==> src/rtl/rhd_frame_packer.sv <==
// rhd_frame_packer
//   Captures a completed CHANNELS x SAMPLE_W scan frame into a shadow register and
//   serialises it as a framed word stream:
//     MAGIC, cnt[31:16], cnt[15:0], ch0 .. ch(CHANNELS-1), checksum
//   where cnt is the post-increment frame counter and checksum is the XOR of every
//   preceding word of the frame. Frames arriving while a frame drains are dropped
//   and counted.
//
// Stream handshake: a beat transfers on a rising edge where m_valid & m_ready.
//   Once m_valid is high, m_data/m_valid/m_last hold until that beat transfers;
//   m_valid never falls inside a frame (only async reset can abandon one).
//
// Ports
//   clk, rst         clock (rising edge), asynchronous active-high reset
//   enable           1 = accept frames; 0 = ignore frame_valid entirely
//   frame_in         packed frame, channel i = frame_in[i*SAMPLE_W +: SAMPLE_W]
//   frame_valid      1-cycle pulse, frame_in complete this cycle
//   m_data/m_valid/m_last/m_ready   output word stream
//   busy             high whenever the packer is not idle
//   frame_count      frames captured since reset (wraps)
//   drop_count       frames dropped (saturating), overflow sticky drop flag
//   clear_overflow   clears overflow and drop_count
//   dbg_state        current FSM state encoding, for observation only
module rhd_frame_packer #(
    parameter int                  CHANNELS = 32,
    parameter int                  SAMPLE_W = 16,
    parameter logic [SAMPLE_W-1:0] MAGIC    = 16'hC691
) (
    input  logic                         clk,
    input  logic                         rst,
    input  logic                         enable,
    input  logic [CHANNELS*SAMPLE_W-1:0] frame_in,
    input  logic                         frame_valid,
    output logic [SAMPLE_W-1:0]          m_data,
    output logic                         m_valid,
    input  logic                         m_ready,
    output logic                         m_last,
    output logic                         busy,
    output logic [31:0]                  frame_count,
    output logic [15:0]                  drop_count,
    output logic                         overflow,
    input  logic                         clear_overflow,
    output logic [2:0]                   dbg_state
);

    localparam int IDX_W = $clog2(CHANNELS);
    localparam logic [IDX_W-1:0] LAST_IDX = IDX_W'(CHANNELS - 1);

    typedef enum logic [2:0] {
        S_IDLE = 3'd0,
        S_HDR  = 3'd1,
        S_CNTH = 3'd2,
        S_CNTL = 3'd3,
        S_SMP  = 3'd4,
        S_CSUM = 3'd5
    } state_t;

    state_t                       state_q;
    logic [CHANNELS*SAMPLE_W-1:0] shadow_q;
    logic [31:0]                  frame_count_q;
    logic [31:0]                  cnt_q;
    logic [SAMPLE_W-1:0]          xor_q;
    logic [IDX_W-1:0]             idx_q;
    logic [SAMPLE_W-1:0]          m_data_q;
    logic                         m_valid_q;
    logic                         m_last_q;
    logic [15:0]                  drop_count_q;
    logic                         overflow_q;

    logic                accept;
    logic                final_beat;
    logic                fv_en;
    logic                capture;
    logic                drop;
    logic [31:0]         frame_count_d;
    logic [SAMPLE_W-1:0] xor_d;
    logic [IDX_W-1:0]    idx_d;
    logic [SAMPLE_W-1:0] sample_d;

    assign accept        = m_valid_q & m_ready;
    assign final_beat    = (state_q == S_CSUM) & accept;
    assign fv_en         = frame_valid & enable;
    // A frame landing on the checksum accept is taken directly: no idle gap, no drop.
    assign capture       = fv_en & ((state_q == S_IDLE) | final_beat);
    assign drop          = fv_en & (state_q != S_IDLE) & ~final_beat;
    assign frame_count_d = frame_count_q + 32'd1;
    assign xor_d         = xor_q ^ m_data_q;
    // Index of the next sample to present: 0 when leaving CNTL, idx+1 inside SMP.
    assign idx_d         = (state_q == S_SMP) ? idx_q + 1'b1 : '0;
    assign sample_d      = shadow_q[idx_d*SAMPLE_W +: SAMPLE_W];

    always_ff @(posedge clk or posedge rst) begin
        if (rst) begin
            state_q       <= S_IDLE;
            shadow_q      <= '0;
            frame_count_q <= '0;
            cnt_q         <= '0;
            xor_q         <= '0;
            idx_q         <= '0;
            m_data_q      <= '0;
            m_valid_q     <= 1'b0;
            m_last_q      <= 1'b0;
            drop_count_q  <= '0;
            overflow_q    <= 1'b0;
        end else begin
            if (capture) begin
                shadow_q      <= frame_in;
                frame_count_q <= frame_count_d;
                cnt_q         <= frame_count_d;
                xor_q         <= '0;
                idx_q         <= '0;
                m_data_q      <= MAGIC;
                m_valid_q     <= 1'b1;
                m_last_q      <= 1'b0;
                state_q       <= S_HDR;
            end else if (accept) begin
                case (state_q)
                    S_HDR: begin
                        xor_q    <= xor_d;
                        m_data_q <= cnt_q[31:16];
                        state_q  <= S_CNTH;
                    end
                    S_CNTH: begin
                        xor_q    <= xor_d;
                        m_data_q <= cnt_q[15:0];
                        state_q  <= S_CNTL;
                    end
                    S_CNTL: begin
                        xor_q    <= xor_d;
                        idx_q    <= idx_d;
                        m_data_q <= sample_d;
                        state_q  <= S_SMP;
                    end
                    S_SMP: begin
                        xor_q <= xor_d;
                        if (idx_q == LAST_IDX) begin
                            // Checksum folds in the last sample being accepted now.
                            m_data_q <= xor_d;
                            m_last_q <= 1'b1;
                            state_q  <= S_CSUM;
                        end else begin
                            idx_q    <= idx_d;
                            m_data_q <= sample_d;
                        end
                    end
                    S_CSUM: begin
                        m_data_q  <= '0;
                        m_valid_q <= 1'b0;
                        m_last_q  <= 1'b0;
                        state_q   <= S_IDLE;
                    end
                    default: begin
                        m_valid_q <= 1'b0;
                        m_last_q  <= 1'b0;
                        state_q   <= S_IDLE;
                    end
                endcase
            end

            // A drop coinciding with clear restarts the count at one.
            if (drop) begin
                overflow_q <= 1'b1;
                if (clear_overflow) begin
                    drop_count_q <= 16'd1;
                end else if (drop_count_q != 16'hFFFF) begin
                    drop_count_q <= drop_count_q + 16'd1;
                end
            end else if (clear_overflow) begin
                overflow_q   <= 1'b0;
                drop_count_q <= '0;
            end
        end
    end

    assign m_data      = m_data_q;
    assign m_valid     = m_valid_q;
    assign m_last      = m_last_q;
    assign busy        = (state_q != S_IDLE);
    assign frame_count = frame_count_q;
    assign drop_count  = drop_count_q;
    assign overflow    = overflow_q;
    assign dbg_state   = state_q;

endmodule

==> config.mk <==
export PLATFORM = ihp-sg13g2
export DESIGN_NAME = rhd_frame_packer
export DESIGN_NICKNAME = d
export VERILOG_FILES = /design/src/rtl/rhd_frame_packer.sv
export SDC_FILE = /design/constraint.sdc
export NUM_CORES = 2
export LEC_CHECK = 0
export BUFFER_PORTS_ARGS = -buffer_cell sg13g2_buf_2
export CAP_MARGIN = 20
export CELL_PAD_IN_SITES_DETAIL_PLACEMENT = 0
export CELL_PAD_IN_SITES_GLOBAL_PLACEMENT = 1
export CORE_UTILIZATION = 50
export DETAILED_ROUTE_END_ITERATION = 7
export PLACE_DENSITY_LB_ADDON = 0.08
export SYNTH_ARGS = -nofsm -noshare
export SYNTH_HDL_FRONTEND = slang
export SYNTH_SLANG_ARGS = --single-unit
==> constraint.sdc <==
create_clock -name clk -period 26 [get_ports clk]
set_clock_uncertainty 0.05 [all_clocks]
set_input_delay 5.2 -clock clk [delete_from_list [all_inputs] [get_ports clk]]
set_output_delay 5.2 -clock clk [all_outputs]
set_load 0.01 [all_outputs]
Word level (Yosys, flattened, before mapping)
Index checks and enable logic that the tools add are counted.

word-level totals
  flip-flop bits (word level) = 603
  input bits = 518
  logic and storage cells = 80

cells by class
  add/sub/neg operators = 3
  eq/ne operators = 11
  bitwise gates (word level) = 9
  muxes and demuxes = 29
  shift-type cells = 1
  reduce and logical (&&, ||, !) cells = 17

operators by type and width
  cell                                                             number
  512-bit by 10-bit indexed part select with 16-bit output         1
  16-bit two-way mux                                               10
  16-bit case mux with 5 select lines                              1
  32-bit by 1-bit adder with 32-bit output, second input constant  1
  5-bit two-way mux                                                4
  16-bit by 1-bit adder with 16-bit output, second input constant  1
  16-bit != test, second input constant                            1
  16-bit bitwise XOR                                               1
  3-bit case mux with 4 select lines                               1
  5-bit case mux with 2 select lines                               1
  2-bit AND reduction                                              5
  3-bit two-way mux                                                3
  1-bit two-way mux                                                8
  2-bit nonzero test                                               4
  1-bit bitwise AND                                                6
  3-bit by 2-bit == test with 1-bit output, second input constant  2
  3-bit == test, second input constant                             2
  3-bit AND reduction                                              2
  3-bit nonzero test                                               2
  6-bit nonzero test                                               1
  5-bit by 1-bit adder with 5-bit output, second input constant    1
  5-bit == test, second input constant                             1
  2-bit by 1-bit != test with 1-bit output, second input constant  2
  4-bit OR reduction                                               1
  other kinds (8)                                                  8

Depth between registers and ports, before layout
  word-level depth = 7
  depth in mapped cells = 14
  mapped depth without buffers = 8

Worst setup path before layout
Ideal clock, no wire load.

  kind = in2reg
  start = input port m_ready
  end = register cnt_q[31]
  stages on the path = 10
  slack = 19.305 ns
  buffers on the path = 2
  library setup time = 0.123 ns
  arrival time = 6.522 ns
  cell sequence = nand4_1 > a21oi_2 > nand4_1 > buf_4 > nor4_2 > nand4_1 > buf_4 > nor3_2 > nand4_1 > xnor2_1

between the ends
  longest elaborated chain between the ends = 4

RTL lines
  what                  RTL line  text
  from (decl)           36        input logic m_ready,
  1-bit bitwise AND     80        assign accept = m_valid_q & m_ready;
  1-bit bitwise AND     81        assign final_beat = (state_q == S_CSUM) & accept;
  1-bit OR              84        assign capture = fv_en & ((state_q == S_IDLE) | final_beat);
  1-bit bitwise AND     84
  to (signal assigned)  109       cnt_q <= frame_count_d;
  to (decl)             61        logic [31:0] cnt_q;

No other way between the ends.
A chain may end at the register's enable or synchronous reset.

Worst setup path after layout
  start = input port m_ready
  end = register shadow_q[377]

between the ends
  longest elaborated chain between the ends = 4

RTL lines
  what                  RTL line  text
  1-bit bitwise AND     80
  1-bit bitwise AND     81
  1-bit OR              84
  1-bit bitwise AND     84
  to (signal assigned)  107       shadow_q <= frame_in;
  to (decl)             59        logic [CHANNELS*SAMPLE_W-1:0] shadow_q;

No other way between the ends.

==> impl_metrics.tcl <==
set metrics [dict create \
    outcome "finished, violations left" \
    violations "fanout limit" \
    synthTopCellsByArea "dfrbpq_1 56%, mux2_1 22%, o21ai_1 3.6%, mux4_1 2.7%, buf_1 2.3%" \
    arrival_ns 7.48 \
    max_freq_mhz 137 \
    cts_root_buffer "buf_16" \
    rsz0062_at_grt "false" \
    final_area_um2 62900 \
    wl_metal3_um 72900 \
    setup_violations 0 \
    p_per_area_nw_per_um2 56.4 \
    grt_usage_pct 13.7 \
    synth_area_leader_cell "dfrbpq_1" \
    clkTransAtPathRegs_ns 0.02 \
    route.detailed.drc 0 \
    place_area_um2 58500 \
    grt_pass1_vias 22800 \
    synthFlopType "dfrbpq_1" \
    fin_nets 3686 \
    coreArea_um2 104000 \
    required_ns 26.17 \
    pre_cts_ws_ns 18.38 \
    hold_ws_ns 0.253 \
    cts-htree-levels 4 \
    maxCapViolCount 0 \
    antenna_found_initial 0 \
    fin_util_pct 60.3 \
    syn_avg_cell_area_um2 22.1 \
    initial_core_util_pct 50.6 \
    tns_ns 0 \
    grt_pass1_wl_um 194000 \
    dpl.hpwl_um 115000 \
    ys_seq_elements 603 \
    cts_buffer_depth 3 \
    synth.cell_area_um2 52800 \
    syn2layout_area_growth_pct 19.2 \
    globalRoute.totalOverflow 0 \
    max_slew_margin_pct 72.0 \
    place.gp.congestion 0.632 \
    cts-buffers-inserted 93 \
    ys_seq_area_share_pct 56.0 \
    dr.pass1.iters 4 \
    holdBufCountCts 0 \
    post_cts.repair.setup_buffers 0 \
    finalHoldViolations 0 \
    fp.dieArea_um2 129000 \
    fillers 5124 \
    start_kind "input pin" \
    drtAntennaViolNets 0 \
    cts_resized 0 \
    taps 0 \
    die_x_um 360 \
    portBuffers 588 \
    drt-wirelength-per-cell_um 43.9 \
    yosysWarnings 1 \
    hp-class "flop to flop" \
    synth_cell_type_count 35 \
    layout_setup_ws_ns 18.68 \
    critPathMaxFanout 8 \
    cts_tree "built" \
    slew_violations 0 \
    worstMarginPinSlew_ns 0.702 \
    insertion_delay_ns 0.34 \
    peakVddDrop_v 0.000830 \
    antenna_cells 0 \
    syn_inst 2390 \
    clock_sinks 603 \
    ios 589 \
    drive_above_1_share_pct 21.8 \
    rows 85 \
    syn-num-nets 2908 \
    routed_wirelength_um 139000 \
    die_h_um 360 \
    crit_path_end_kind "flop" \
    synth_top_area_share_pct 56.0 \
    period_minus_slack_ns 7.32 \
    worstSetupPathType "input pin to flop" \
    vias 20900 \
    metal4_length_um 2260 \
    yosys-top-cells-count "631 x mux2_1, 603 x dfrbpq_1, 207 x o21ai_1, 168 x buf_1, 100 x nand2_1" \
    drv_fanout 1 \
    grt_max_degree 17 \
    leakagePower_nw 3060 \
    wl_metal2_um 64000 \
    yosysMostFrequentCell "mux2_1" \
    first_iter_violations 1108 \
    period_share_pct 28.1 \
    via_per_inst 6.59 \
]
[path summary, 6_finish.rpt]
kind,end,cells past startpoint,slack (ns),from
worst max-delay path,shadow_q[377],12,18.68,m_ready
worst min-delay path,cnt_q[4],1,0.25,cnt_q[4]
worst max register to register,m_data[3],12,22.66,dbg_state[0]
worst min register to register,cnt_q[4],1,0.25,cnt_q[4]
max in group asynchronous,shadow_q[7],9,19.07,rst
min in group asynchronous,shadow_q[163],2,5.13,rst
[final cells by class]
class	count	area [um^2]	area share [%]
multi-input combinational	1527	21100	33.5
clock buffer	98	4450	7.07
inverter	31	169	0.268
sequential	603	29500	47.0
timing repair buffer	912	7690	12.2
[power by group]
group	total (mW)	switching (mW)	internal [mW]
clock network	0.832	0.282	0.547
registers	2.00	0.166	1.83
logic	0.719	0.310	0.408
[stage by stage]
stage          cells  total power [mW]
5_1_grt         3171              3.67
3_3_place_gp    3073              2.70
6_report        3171              3.55
3_5_place_dp    3073              2.72
4_1_cts         3171              3.54
2_1_floorplan   2390              2.53
[state kept, by name, summed over array words and instances, names as in the netlist]
name	count
cnt_q	32
m_valid	1
drop_count	16
idx_q	5
xor_q	16
m_last	1
m_data	16
dbg_state	3
shadow_q	512
overflow	1
[layout by cell type, fill, tap and decap left out, drive strengths merged]
cell	synthesis	layout
nand2b	43	43
nor2b	14	14
or3	2	2
inv	31	31
and2	12	12
or4	3	3
and3	12	12
xor2	19	19
dfrbpq	603	603
or2	12	12
nand3b	7	7
and4	6	6
nor4	9	9
a221oi	18	18
nor2	88	88
a21oi	74	74
mux4	38	38
a21o	17	17
nand3	69	69
xnor2	34	34
nand2	100	100
a22oi	39	39
buf	229	1010
mux2	631	631
o21ai	207	207
nand4	17	17
nor3	56	56
[per-layer routing]
layer   track usage (%)  vias to the layer above  part of all wire, %
Metal3             26.0                      352                   52
Metal2             28.7                     9949                   46
Metal5                0                        -                0.033
Metal1                -                    10600                    -
Metal4           0.0326                        4                  1.6
[worst max-delay path, cell delays in order]
cell and delay [ns]:
buf_2 0.07, nand4_1 0.06, a21oi_2 0.10, nand2_1 0.18
buf_1 0.17, buf_1 0.25, buf_1 0.21, buf_1 0.23
buf_1 0.27, buf_1 0.26, buf_1 0.25, mux2_1 0.21
[cell families (layout without fill, tap and decap cells)]
group                  Yosys count  after routing  share of synthesized area, %
AO/OA/AOI/OAI                  355            355                          6.55
buffers and inverters          260           1041                          4.07
flip-flops                     603            603                          56.0
multiplexers                   669            669                          24.4
AND/OR/NAND/NOR                450            450                          7.49
XOR/XNOR                        53             53                          1.46
Note: power is estimated with default switching activity, not from simulation.
